$ cat src/rtl/axi_arbiter_pkg.sv
// Shared types and helpers for the AXI manager arbiter: FSM states,
// AXI burst/response encodings and the response-status check.
package axi_arbiter_pkg;

    typedef enum logic [2:0] {
        IDLE,
        WR_ADDR_DATA,
        WR_RESP,
        RD_ADDR,
        RD_RESP,
        DONE
    } state_e;

    typedef enum logic [1:0] {
        BURST_FIXED = 2'b00,
        BURST_INCR  = 2'b01,
        BURST_WRAP  = 2'b10
    } burst_e;

    typedef enum logic [1:0] {
        RESP_OKAY   = 2'b00,
        RESP_EXOKAY = 2'b01,
        RESP_SLVERR = 2'b10,
        RESP_DECERR = 2'b11
    } resp_e;

    function automatic logic is_resp_ok(input logic [1:0] resp);
        return (resp == RESP_OKAY) || (resp == RESP_EXOKAY);
    endfunction

endpackage

$ cat src/rtl/rr_arbiter.sv
// Combinational round-robin arbiter: the search starts one past last_grant
// and the first asserted request wins.
module rr_arbiter #(
    parameter int NumRequesters = 4,
    parameter int IdxWidth      = $clog2(NumRequesters)
) (
    input  logic [NumRequesters-1:0] req,
    input  logic [IdxWidth-1:0]      last_grant,
    input  logic                     en,
    output logic [NumRequesters-1:0] grant,
    output logic [IdxWidth-1:0]      grant_idx
);

    logic                found;
    logic [IdxWidth-1:0] cand;

    always_comb begin
        grant     = '0;
        grant_idx = '0;
        found     = 1'b0;
        cand      = '0;
        if (en) begin
            for (int i = 1; i <= NumRequesters; i++) begin
                cand = IdxWidth'((int'(last_grant) + i) % NumRequesters);
                if (!found && req[cand]) begin
                    found       = 1'b1;
                    grant[cand] = 1'b1;
                    grant_idx   = cand;
                end
            end
        end
    end

endmodule

$ cat src/rtl/axi_manager_arbiter.sv
// Shares one AXI4 manager port between NumRequesters single-beat clients,
// one transaction outstanding at a time, round-robin granted.
module axi_manager_arbiter
    import axi_arbiter_pkg::*;
#(
    parameter int NumRequesters = 4,
    parameter int AddressWidth  = 32,
    parameter int DataWidth     = 32,
    parameter int IdWidth       = 4
) (
    input  logic                                       aclk,
    input  logic                                       areset,
    input  logic [NumRequesters-1:0]                   req_valid,
    output logic [NumRequesters-1:0]                   req_ready,
    input  logic [NumRequesters-1:0]                   req_write,
    input  logic [NumRequesters-1:0][AddressWidth-1:0] req_addr,
    input  logic [NumRequesters-1:0][2:0]              req_size,
    input  logic [NumRequesters-1:0][DataWidth-1:0]    req_wdata,
    input  logic [NumRequesters-1:0][DataWidth/8-1:0]  req_wstrb,
    output logic [NumRequesters-1:0]                   rsp_valid,
    output logic [DataWidth-1:0]                       rsp_rdata,
    output logic                                       rsp_error,
    output logic                                       awvalid,
    input  logic                                       awready,
    output logic [IdWidth-1:0]                         awid,
    output logic [AddressWidth-1:0]                    awaddr,
    output logic [7:0]                                 awlen,
    output logic [2:0]                                 awsize,
    output logic [1:0]                                 awburst,
    output logic                                       awlock,
    output logic [2:0]                                 awprot,
    output logic                                       wvalid,
    input  logic                                       wready,
    output logic [DataWidth-1:0]                       wdata,
    output logic [DataWidth/8-1:0]                     wstrb,
    output logic                                       wlast,
    input  logic                                       bvalid,
    output logic                                       bready,
    input  logic [IdWidth-1:0]                         bid,
    input  logic [1:0]                                 bresp,
    output logic                                       arvalid,
    input  logic                                       arready,
    output logic [IdWidth-1:0]                         arid,
    output logic [AddressWidth-1:0]                    araddr,
    output logic [7:0]                                 arlen,
    output logic [2:0]                                 arsize,
    output logic [1:0]                                 arburst,
    output logic                                       arlock,
    output logic [2:0]                                 arprot,
    input  logic                                       rvalid,
    output logic                                       rready,
    input  logic [IdWidth-1:0]                         rid,
    input  logic [DataWidth-1:0]                       rdata,
    input  logic [1:0]                                 rresp,
    input  logic                                       rlast
);

    localparam int IdxWidth = $clog2(NumRequesters);

    state_e                  state_q, state_d;
    logic [IdxWidth-1:0]     last_grant_q, g_q, grant_idx;
    logic [NumRequesters-1:0] grant;
    logic                    accept;
    logic [AddressWidth-1:0] addr_q;
    logic [2:0]              size_q;
    logic [DataWidth-1:0]    wdata_q, rsp_rdata_d;
    logic [DataWidth/8-1:0]  wstrb_q;
    logic                    awvalid_d, wvalid_d, arvalid_d, bready_d, rready_d;
    logic                    rsp_error_d;

    rr_arbiter #(.NumRequesters(NumRequesters), .IdxWidth(IdxWidth)) u_rr_arbiter (
        .req        (req_valid),
        .last_grant (last_grant_q),
        .en         ((state_q == IDLE) && !areset),
        .grant      (grant),
        .grant_idx  (grant_idx)
    );

    assign accept    = |grant;
    assign req_ready = grant;
    assign rsp_valid = (state_q == DONE) ? (NumRequesters'(1) << g_q) : '0;

    assign awid    = IdWidth'(g_q);
    assign arid    = IdWidth'(g_q);
    assign awaddr  = addr_q;
    assign araddr  = addr_q;
    assign awsize  = size_q;
    assign arsize  = size_q;
    assign awlen   = '0;
    assign arlen   = '0;
    assign awburst = BURST_INCR;
    assign arburst = BURST_INCR;
    assign awlock  = 1'b0;
    assign arlock  = 1'b0;
    assign awprot  = '0;
    assign arprot  = '0;
    assign wdata   = wdata_q;
    assign wstrb   = wstrb_q;
    assign wlast   = 1'b1;

    always_comb begin
        state_d     = state_q;
        awvalid_d   = awvalid;
        wvalid_d    = wvalid;
        arvalid_d   = arvalid;
        bready_d    = bready;
        rready_d    = rready;
        rsp_rdata_d = rsp_rdata;
        rsp_error_d = rsp_error;
        case (state_q)
            IDLE: begin
                if (accept) begin
                    awvalid_d = req_write[grant_idx];
                    wvalid_d  = req_write[grant_idx];
                    arvalid_d = !req_write[grant_idx];
                    state_d   = req_write[grant_idx] ? WR_ADDR_DATA : RD_ADDR;
                end
            end
            WR_ADDR_DATA: begin
                // AW and W retire independently; move on once neither is pending.
                awvalid_d = awvalid && !awready;
                wvalid_d  = wvalid && !wready;
                if (!awvalid_d && !wvalid_d) begin
                    bready_d = 1'b1;
                    state_d  = WR_RESP;
                end
            end
            RD_ADDR: begin
                if (arready) begin
                    arvalid_d = 1'b0;
                    rready_d  = 1'b1;
                    state_d   = RD_RESP;
                end
            end
            WR_RESP: begin
                if (bvalid) begin
                    bready_d    = 1'b0;
                    rsp_error_d = (bid != IdWidth'(g_q)) || !is_resp_ok(bresp);
                    state_d     = DONE;
                end
            end
            RD_RESP: begin
                if (rvalid) begin
                    rready_d    = 1'b0;
                    rsp_rdata_d = rdata;
                    rsp_error_d = (rid != IdWidth'(g_q)) || !is_resp_ok(rresp) || !rlast;
                    state_d     = DONE;
                end
            end
            DONE:    state_d = IDLE;
            default: state_d = IDLE;
        endcase
    end

    always_ff @(posedge aclk or posedge areset) begin
        if (areset) begin
            state_q      <= IDLE;
            last_grant_q <= IdxWidth'(NumRequesters - 1);
            g_q          <= '0;
            addr_q       <= '0;
            size_q       <= '0;
            wdata_q      <= '0;
            wstrb_q      <= '0;
            awvalid      <= 1'b0;
            wvalid       <= 1'b0;
            arvalid      <= 1'b0;
            bready       <= 1'b0;
            rready       <= 1'b0;
            rsp_rdata    <= '0;
            rsp_error    <= 1'b0;
        end else begin
            state_q   <= state_d;
            awvalid   <= awvalid_d;
            wvalid    <= wvalid_d;
            arvalid   <= arvalid_d;
            bready    <= bready_d;
            rready    <= rready_d;
            rsp_rdata <= rsp_rdata_d;
            rsp_error <= rsp_error_d;
            if (accept) begin
                last_grant_q <= grant_idx;
                g_q          <= grant_idx;
                addr_q       <= req_addr[grant_idx];
                size_q       <= req_size[grant_idx];
                wdata_q      <= req_wdata[grant_idx];
                wstrb_q      <= req_wstrb[grant_idx];
            end
        end
    end

endmodule

$ cat config.mk
export PLATFORM = asap7
export DESIGN_NAME = axi_manager_arbiter
export DESIGN_NICKNAME = d
export VERILOG_FILES = /design/src/rtl/axi_arbiter_pkg.sv /design/src/rtl/rr_arbiter.sv /design/src/rtl/axi_manager_arbiter.sv
export SDC_FILE = /design/constraint.sdc
export NUM_CORES = 1
export LEC_CHECK = 0
export BUFFER_PORTS_ARGS = -buffer_cell BUFx2_ASAP7_75t_R
export CORE_MARGIN = 2.5
export CORE_UTILIZATION = 30
export CORNER = TC
export CTS_CLUSTER_SIZE = 40
export DETAILED_ROUTE_END_ITERATION = 8
export GPL_TIMING_DRIVEN = 0
export PLACE_DENSITY = 0.56
export SETUP_SLACK_MARGIN = 10.0
export SYNTH_ARGS = -nofsm -noshare
export SYNTH_HDL_FRONTEND = slang
export SYNTH_SLANG_ARGS = --single-unit
$ cat constraint.sdc
# times in ps, capacitances in fF
create_clock -name aclk -period 1245 [get_ports aclk]
set_clock_uncertainty 15 [all_clocks]
set_input_delay 311.25 -clock aclk [delete_from_list [all_inputs] [get_ports aclk]]
set_output_delay 311.25 -clock aclk [all_outputs]
set_load 5 [all_outputs]
==> impl_metrics.tcl, run 1 <==
set metrics [dict create \
    finalPower_mw 1.02 \
    area.sequential_sq_um 44.0 \
    drtIter0Drc 427 \
    synth_area_sq_um 132 \
    layout.nets 2104 \
    cts_hold_buffers 0 \
    m3WireLength_mm 2.56 \
    slew_viol_final 0 \
    crit_top_cell "BUFx2" \
    yosysTopAreaCellShare_pct 33.4 \
    maxCapViolCount 0 \
    clk_latency_ps 89 \
    rsz0062_at_grt "no" \
    period_needed_ps 864 \
    synth_ff_type "DFFASRHQNx1" \
    die_h_microns 26.0 \
    wl_m4_mm 1.02 \
    die_x_microns 26.0 \
    wl_per_cell_microns 3.33 \
    synthArstFlopShare_pct 100 \
    coreArea_sq_um 429 \
    ys_warn_count 1 \
    clock-sinks 116 \
    endpoint_kind "primary output" \
    use_m4_pct 7.69 \
    seq_area_frac_synth_pct 33.4 \
    ys_ff_latch 116 \
    area_growth_pct 40.4 \
    final_antenna_net_count 0 \
    outcome "completed" \
    portBuffers 494 \
    start_util_pct 30.7 \
    critical_path.slowest_cell "AND4x1" \
    relSlewSlack_pct 68.1 \
    post_drt_via_cell_ratio 7.47 \
    max_freq_ghz 1.16 \
    dpl-instance-area_sq_um 180 \
    worstHoldPathType "flop to flop" \
    grt_use_m2_pct 20.6 \
    synthDistinctLibCells 33 \
    finalCritPeriodShare_pct 69.4 \
    drt-m2-wl_mm 2.01 \
    diodes 0 \
    grt_pass1_wl_mm 8.78 \
    grt_max_degree 51 \
    syn-mean-instance-area_sq_um 0.120 \
    critPathKind "primary input to primary output" \
    synthCells 1098 \
    vias 14400 \
    grt_remaining_overflow 0 \
    holdWs_ps 43.1 \
    layout-drive-gt1-share_pct 52.4 \
    final_cell_area_sq_um 185 \
    cp_max_fo 50 \
    multiInputGateArea_sq_um 66.4 \
    drc_errors 0 \
    cp.required_ps 919 \
    gr-usage-m3_pct 18.2 \
    track_usage_pct 10.9 \
    ctsResizeCount 0 \
    yosys-top-cells-area "DFFASRHQNx1 (33%), OA211x2 (13%), AND4x1 (12%)" \
    tightestPinTransition_ps 102 \
    drt-total-wl_mm 6.42 \
    cts_tree "done" \
    clkTransAtPathRegs_ps 16 \
    clockBufferDepth 2 \
    first_global_vias 13400 \
    ctsHtreeMaxLevel 4 \
    dp_hpwl_mm 5.25 \
    io_pins 533 \
    slowest_delay_ps 53 \
    setup_violations 0 \
    powerDensity_mw_per_mm2 5500 \
    cts_setup_buffers 0 \
    num_rows 76 \
    p_leak_nw 147 \
    setup_ws_ps 381 \
    cp-start-kind "primary input" \
    hold_violations 0 \
    root_buffer "BUFx4" \
    numCtsBuffers 17 \
    crit_arrival_ps 538 \
    crit_family "buffers and inverters" \
    crit_buf_inv 4 \
    gp_congestion 0.594 \
    top_usage_layer "M2" \
    die_area_sq_um 674 \
    fillers 2519 \
    dr.pass1.iters 4 \
    ir_worst_vdd_mv 1.73 \
    yosysTopAreaCell "DFFASRHQNx1" \
    pre_cts_ws_ps 380 \
    crit_path_cell_trace "BUFx2 -> INVx4 -> BUFx24 -> AND4x1 -> OA211x2 -> BUFx2" \
]
==> kinds of logic after synthesis <==
| group | count (synthesis) | synth area share [%] |
|---|---|---|
| xor+xnor | 4 | 0.487 |
| flops | 116 | 33.4 |
| other cells | 2 | 0.0664 |
| buf+inv | 329 | 16.2 |
| compound gates | 312 | 24.8 |
| simple gates | 335 | 25.1 |
==> area by class of cell <==
class / instances / share of cell area, %
clock inverters: 14 / 1.02
multi-input cells: 651 / 35.9
flip-flops and latches: 116 / 23.8
inverters: 123 / 2.93
well taps: 152 / 2.40
repair buffers: 496 / 19.9
plain buffers: 206 / 8.60
tie cells: 149 / 3.52
clock buffers: 18 / 1.92
==> layout by cell type (no fill, tap or decap), drive strengths merged <==
cell	instances
AOI21	3
OA222	1
TIEHI	119
OA21	36
NOR3	2
DFFASRHQN	116
NOR2	7
XNOR2	4
OA211	147
AO221	1
BUF	720
OAI21	2
AND3	77
OAI22	1
TIELO	30
AND4	149
AND2	2
OR5	3
NAND2	8
CKINVDC	2
OR4	76
OR2	2
AOI211	1
AO22	1
INV	135
AND5	3
OR3	6
AO21	117
AO32	2
==> sequential cells by signal, summed over array words and instances, names as in the netlist <==
name / cells
araddr: 32
arsize: 3
arvalid: 1
awvalid: 1
bready: 1
g_q: 2
last_grant_q: 2
rready: 1
rsp_error: 1
rsp_rdata: 32
state_q: 3
wdata: 32
wstrb: 4
wvalid: 1
==> stage by stage <==
step / utilization [%] / setup TNS, ps / instances
after floorplan: - / 0 / 1245
after global placement: 41.6 / -108 / 1891
after detailed placement: 41.9 / 0 / 1893
after CTS: 43.1 / 0 / 1925
after global routing: 43.1 / 0 / 1925
final: 43.1 / 0 / 1925
==> where the power goes <==
| part | leakage [nW] | switching, mW | internal [mW] |
|---|---|---|---|
| combinational | 120 | 0.402 | 0.288 |
| sequential | 20.1 | 0.0184 | 0.186 |
| clock | 7.11 | 0.0573 | 0.0657 |
| total | 147 | 0.478 | 0.540 |
==> per-layer routing <==
metal	vias up	share of wire, %
M7	-	0
M6	0	0.062
M5	4	13
M4	423	16
M3	1274	40
M2	7512	31
M1	5172	-
==> cell usage after synthesis (2+ instances only) <==
cell type / instances
OR3x1: 6
OAI21x1: 2
AO21x1: 117
DFFASRHQNx1: 116
INVx1: 123
AND3x1: 77
OR4x1: 76
OA211x2: 147
OA21x2: 36
AO32x1: 2
AND4x1: 149
NAND2x1: 7
NOR2x1: 7
OR2x2: 2
XNOR2x2: 4
BUFx6f: 9
AOI21x1: 3
AND2x2: 2
AND5x1: 3
BUFx2: 193
OR5x1: 3
BUFx3: 3
==> worst paths after layout <==
kind | startpoint | to | slack, ps | cells after the start
min reg2reg | bready | bready | 43 | 1
max reg2reg | last_grant_q[1] | araddr[0] | 839 | 9
max | areset | req_ready[2] | 381 | 6
min | bready | bready | 43 | 1
min in group asynchronous | areset | bready | 226 | 2
max in group asynchronous | areset | last_grant_q[1] | 884 | 3
Power figures use the tool's default switching activity.
==> run 2, diff against run 1 <==
--- a/config.mk
+++ b/config.mk
@@ -12,7 +12,7 @@
 export CTS_CLUSTER_SIZE = 40
 export DETAILED_ROUTE_END_ITERATION = 8
 export GPL_TIMING_DRIVEN = 0
-export PLACE_DENSITY = 0.56
+export PLACE_DENSITY = 0.58
 export SETUP_SLACK_MARGIN = 10.0
 export SYNTH_ARGS = -nofsm -noshare
 export SYNTH_HDL_FRONTEND = slang
==> constraint.sdc (replaced) <==
# times in ps, capacitances in fF
create_clock -name aclk -period 700 [get_ports aclk]
set_clock_uncertainty 15 [all_clocks]
set_input_delay 175 -clock aclk [delete_from_list [all_inputs] [get_ports aclk]]
set_output_delay 175 -clock aclk [all_outputs]
set_load 5 [all_outputs]
==> run 2 against run 1 <==
Against the previous run: clock power is 84% higher; hold slack better by 0.28 ps; first-iteration DRC count up 14%; register-to-register slack got worse by 540 ps; global-route usage about the same; via count rose by 2.1%; non-clock buffer count did not move; wire length increased by 0.28%; sequential share of layout area hardly changed; setup slack worse by 260 ps; critical endpoint is now req_ready[1].
==> impl_metrics.tcl, run 2 (same netlist as run 1, synthesis figures left out) <==
set metrics [dict create \
    outcome "completed" \
    area_growth_pct 40.5 \
    final_antenna_net_count 0 \
    mostFrequentLayoutCells "BUFx2 (688), AND4x1 (149), OA211x2 (147)" \
    dpl-instance-area_sq_um 180 \
    endpoint "req_ready[1]" \
    dr.pass1.iters 4 \
    first_global_vias 13200 \
    rsz0062_at_grt "no" \
    final_cell_area_sq_um 185 \
    post_drt_via_cell_ratio 7.63 \
    cp-start-kind "primary input" \
    cts_hold_buffers 0 \
    maxCapViolCount 0 \
    powerDensity_mw_per_mm2 9800 \
    clock-sinks 116 \
    vias 14700 \
    hold_violations 0 \
    crit_arrival_ps 388 \
    netSwitchingFraction_pct 46.4 \
    num_rows 76 \
    max_freq_ghz 1.73 \
    p_sw_mw 0.842 \
    slew_viol_final 0 \
    clockBufferDepth 2 \
    placedCellCount 1893 \
    ff2ff_setup_slack_ps 298 \
    endpoint_kind "primary output" \
    pwr-share-comb_pct 67.5 \
    diodes 0 \
    portBuffers 494 \
    wl_per_cell_microns 3.34 \
    layout_commonest_cell "BUFx2" \
    coreArea_sq_um 429 \
    final_cells 1925 \
    dp_hpwl_mm 5.21 \
    clk_latency_ps 90 \
    cts_tree "done" \
    tightestPinTransition_ps 115 \
    grt_remaining_overflow 0 \
    r2r_end "wdata[18]" \
    startpoint "areset" \
    hold_path.startpoint "bready" \
    drtIter0Drc 485 \
    pwr-share-clk_pct 12.5 \
    clkTransAtPathRegs_ps 15 \
    io_pins 533 \
    setup_violations 0 \
    track_usage_pct 10.9 \
    start_util_pct 30.7 \
    r2r-start "state_q[0]" \
    ir_worst_vdd_mv 3.30 \
    cp_max_fo 46 \
    internal_power_mw 0.971 \
    p_seq_share_pct 20.0 \
    worstHoldPathType "flop to flop" \
    p_leak_nw 148 \
    die_x_microns 26.0 \
    critPathKind "primary input to primary output" \
    root_buffer "BUFx4" \
    gp_congestion 0.591 \
    r2r_cells 8 \
    finalCritPeriodShare_pct 82.6 \
    die_area_sq_um 674 \
    die_h_microns 26.0 \
    wl_m4_mm 1.07 \
    grt_max_degree 48 \
    relSlewSlack_pct 64.1 \
    grt_pass1_wl_mm 8.81 \
    cp.required_ps 510 \
    numCtsBuffers 17 \
    m3WireLength_mm 2.56 \
    drt-total-wl_mm 6.43 \
    drt-m2-wl_mm 1.96 \
    layout.nets 2104 \
    period_needed_ps 578 \
    ctsHtreeMaxLevel 4 \
    layout-drive-gt1-share_pct 52.4 \
    drc_errors 0 \
    cts_setup_buffers 0 \
    ctsResizeCount 0 \
]
## run 2: cell count changes in the layout (fill, tap and decap cells not counted), sizes merged
cell  change
INV       -3
BUF       +3
## run 2: power by group through the flow
stage / Combinational (mW) / Clock, mW / Sequential, mW
floorplan: 0.919 / 0 / 0.364
global placement: 1.22 / 0 / 0.367
detailed placement: 1.22 / 0 / 0.367
CTS: 1.23 / 0.229 / 0.363
global route: 1.27 / 0.237 / 0.367
finish: 1.22 / 0.226 / 0.363
## run 2: final cells by class
class	count	area, sq um
tie cells	149	6.52
clock inverters	11	1.50
fillers	2420	244
well taps	152	4.43
inverters	123	5.42
clock buffers	21	4.05
repair buffers	496	36.9
multi-input cells	651	66.4
plain buffers	206	15.9
flip-flops and latches	116	44.0
## run 2: worst max-delay path: stages
cell and delay, ps:
BUFx2 21, INVx4 32, BUFx24 44, AND4x1 50, AND3x1 32, BUFx2 29
## run 2: through the flow
step                      setup slack [ps]  setup TNS (ps)  hold slack (ps)  utilization [%]  power [mW]
after floorplan                       42.9               0             41.3                -        1.28
after detailed placement               109               0             43.9             41.9        1.59
after global routing                   104               0             47.7             43.2        1.88
after global placement               -57.5           -2882             43.4             41.7        1.59
after CTS                              116               0             44.7             43.2        1.82
final                                  122               0             43.4             43.2        1.81
## run 2: worst min path at each step
stage                   to  cells past startpoint
floorplan           bready                      1
global placement    bready                      1
detailed placement  bready                      1
CTS                 bready                      1
global route        bready                      1
finish              bready                      1
## run 2: layer usage
metal	up-vias	share of wire, %	GRT usage (%)
M1	5172	-	-
M2	7673	30	20.5
M3	1410	40	18.3
M4	431	17	7.56
M5	0	13	8.45
M6	0	0	0
M7	-	0	0
==> run 3, diff against run 2 <==
--- a/config.mk
+++ b/config.mk
@@ -5,6 +5,7 @@
 export SDC_FILE = /design/constraint.sdc
 export NUM_CORES = 1
 export LEC_CHECK = 0
+export ABC_AREA = 1
 export BUFFER_PORTS_ARGS = -buffer_cell BUFx2_ASAP7_75t_R
 export CORE_MARGIN = 2.5
 export CORE_UTILIZATION = 30
@@ -12,7 +13,7 @@
 export CTS_CLUSTER_SIZE = 40
 export DETAILED_ROUTE_END_ITERATION = 8
 export GPL_TIMING_DRIVEN = 0
-export PLACE_DENSITY = 0.58
+export PLACE_DENSITY = 0.55
 export SETUP_SLACK_MARGIN = 10.0
 export SYNTH_ARGS = -nofsm -noshare
 export SYNTH_HDL_FRONTEND = slang
==> constraint.sdc (replaced) <==
# times in ps, capacitances in fF
create_clock -name aclk -period 580 [get_ports aclk]
set_clock_uncertainty 15 [all_clocks]
set_input_delay 145 -clock aclk [delete_from_list [all_inputs] [get_ports aclk]]
set_output_delay 145 -clock aclk [all_outputs]
set_load 5 [all_outputs]
==> run 3 against run 2 <==
Against the previous run: sequential share of layout area is 1.6 points lower; largest cell class unchanged; first-iteration DRC count shrank 62%; area after synthesis rose by 8.7%; clock power up 59%; sequential power is 31% higher; critical path type is now flop to primary output; highest routed layer is now M7; synthesized cell count increased by 13%; critical path depth increased by 5; non-clock buffer count fell by 33; combinational power up 53%; core utilization is 0.86 points lower; largest power group unchanged; critical endpoint is now req_ready[2].
==> impl_metrics.tcl, run 3 <==
set metrics [dict create \
    outcome "completed" \
    maxCapViolCount 0 \
    dpl-instance-area_sq_um 191 \
    p_leak_nw 153 \
    finalPower_mw 2.70 \
    clk_latency_ps 80 \
    grt_remaining_overflow 0 \
    relSlewSlack_pct 12.9 \
    num_rows 80 \
    layout_commonest_cell "BUFx2" \
    rsz0062_at_grt "no" \
    seq_area_frac_synth_pct 30.7 \
    slowest_delay_ps 70 \
    synth.most_common_cell "AND3x1" \
    clkTransAtPathRegs_ps 12 \
    diodes 0 \
    final_antenna_net_count 0 \
    area_growth_pct 38.8 \
    setup_violations 0 \
    syn-mean-instance-area_sq_um 0.115 \
    clock-sinks 116 \
    start_util_pct 30.5 \
    layout.nets 2262 \
    finish.utilization_pct 42.3 \
    vias 13700 \
    first_global_vias 12700 \
    hold_violations 0 \
    finalCritPeriodShare_pct 95.0 \
    grt_pass1_wl_mm 8.46 \
    drc_errors 0 \
    critPathKind "flop to primary output" \
    io_pins 533 \
    synthArstFlopShare_pct 100 \
    endpoint_kind "primary output" \
    grt_max_degree 118 \
    clockBufferDepth 2 \
    critical_path.slowest_cell "DFFASRHQNx1" \
    die_area_sq_um 721 \
    tightestPinTransition_ps 279 \
    portBuffers 496 \
    synth_ff_type "DFFASRHQNx1" \
    cp.required_ps 420 \
    crit_family "simple AND/OR/NAND/NOR gates" \
    drtIter0Drc 185 \
    synthCells 1244 \
    wl_per_cell_microns 2.89 \
    max_freq_ghz 1.82 \
    cts_tree "done" \
    coreArea_sq_um 470 \
    period_needed_ps 551 \
    ir_worst_vdd_mv 6.63 \
    numCtsBuffers 17 \
    cp_max_fo 7 \
    crit_top_cell "NOR3x1" \
    dp_hpwl_mm 5.06 \
    cp-start-kind "flop" \
    yosysTopAreaCellShare_pct 30.7 \
    slew_viol_final 0 \
    ctsHtreeMaxLevel 4 \
    worstHoldPathType "flop to flop" \
    crit_buf_inv 4 \
    ys_ff_latch 116 \
    die_x_microns 26.9 \
    placedCellCount 2047 \
    crit_path_cell_trace "BUFx6f -> INVx4 -> NAND2x1 -> AOI21x1 -> NOR2x2 -> NAND2x2 -> BUFx3 -> NOR3x1 -> NOR3x1 -> NOR2x1 -> BUFx2" \
    wl_m4_microns 698 \
    ys_top_cells_by_count "AND3x1 (178), INVx1 (157), BUFx2 (144), AOI21x1 (142), DFFASRHQNx1 (116)" \
    yosys-top-cells-area "DFFASRHQNx1 (31%), AOI21x1 (12%), AND3x1 (11%)" \
    synth_area_sq_um 143 \
    drt-total-wl_mm 6.05 \
    post_drt_via_cell_ratio 6.58 \
    layout-drive-gt1-share_pct 43.9 \
    final_cell_area_sq_um 199 \
    ys_warn_count 1 \
    yosysTopAreaCell "DFFASRHQNx1" \
    crit_arrival_ps 391 \
    drt-m2-wl_mm 2.10 \
    cts_hold_buffers 0 \
    m3WireLength_mm 2.41 \
    final_cells 2089 \
    dr.pass1.iters 4 \
    root_buffer "BUFx8" \
    top_layer "M7" \
    die_h_microns 26.9 \
    mostFrequentLayoutCells "BUFx2 (642), AND3x1 (178), INVx1 (156)" \
    synthDistinctLibCells 29 \
    powerDensity_mw_per_mm2 13600 \
    gp_congestion 0.582 \
    track_usage_pct 9.74 \
    tns_ps 0 \
]
-- run 3: cell count changes after synthesis, sizes merged, moves of 20 or more --
cell	change
OA211	-147
OAI21	+39
INV	+36
NAND2	+54
OA21	+27
OR4	-75
BUF	-45
AOI21	+139
NAND3	+20
AND3	+101
AND4	-147
NOR2	+94
AND2	+64
-- run 3: path summary, 6_finish.rpt --
path,startpoint,to,slack (ps),depth (start not counted)
setup / recovery,last_grant_q[0],req_ready[2],29,11
setup reg to reg,last_grant_q[0],wdata[6],52,16
min in group asynchronous,areset,rsp_rdata[11],76,2
hold / removal,bready,bready,42,1
max in group asynchronous,areset,last_grant_q[0],346,2
hold reg to reg,bready,bready,42,1
-- run 3: power breakdown --
part	switching, mW	internal, mW	total (mW)
clock	0.113	0.247	0.360
combinational	1.19	0.679	1.87
sequential	0.0480	0.427	0.475
-- run 3: worst register-to-register path, delay by kind of cell, from the launching register on --
family	cells	stage delay (ps)
simple gates	4	96
buf+inv	7	242
compound gates	5	85
flops	1	68
-- run 3: cells by family after synthesis --
logic type	count (synthesis)	share of synthesized area (%)
AO/OA/AOI/OAI	361	26.5
XOR/XNOR	5	0.560
buffers and inverters	320	13.4
flip-flops	116	30.7
other	2	0.0611
AND/OR/NAND/NOR	440	28.7
-- run 3: final cells by class --
type	count	area, sq um
Sequential cell	116	44.0
Multi-Input combinational cell	806	80.1
Clock buffer	28	6.95
Clock inverter	2	0.146
Inverter	159	7.09
Tap cell	160	4.67
Timing Repair Buffer	508	37.2
Buffer	161	12.2
Tie cell	149	6.52
Fill cell	2647	271
-- run 3: timing repair --
| item | 4_1_cts | 5_1_grt |
|---|---|---|
| cloned | 1 | 0 |
| hold endpoints to repair | 0 | 0 |
| endpoints found under the setup margin | 75 | 68 |
| pin swaps | 2 | 1 |
| resized for setup | 4 | 3 |
| setup buffers | 5 | 6 |
-- run 3: metal layers --
| metal | vias to the layer above | global-route usage (%) |
|---|---|---|
| M1 | 5198 | - |
| M2 | 7134 | 19.2 |
| M3 | 974 | 16.3 |
| M4 | 424 | 5.11 |
| M5 | 6 | 8.10 |
| M6 | 4 | 0 |
| M7 | - | 0 |
-- run 3: stage by stage --
stage | hold WS [ps] | setup slack, ps
after floorplan | 40.2 | 39.8
after global placement | 42.4 | -110
after detailed placement | 43.0 | -109
after CTS | 42.7 | 11.7
after global routing | 44.7 | 10.0
final | 42.1 | 29.1
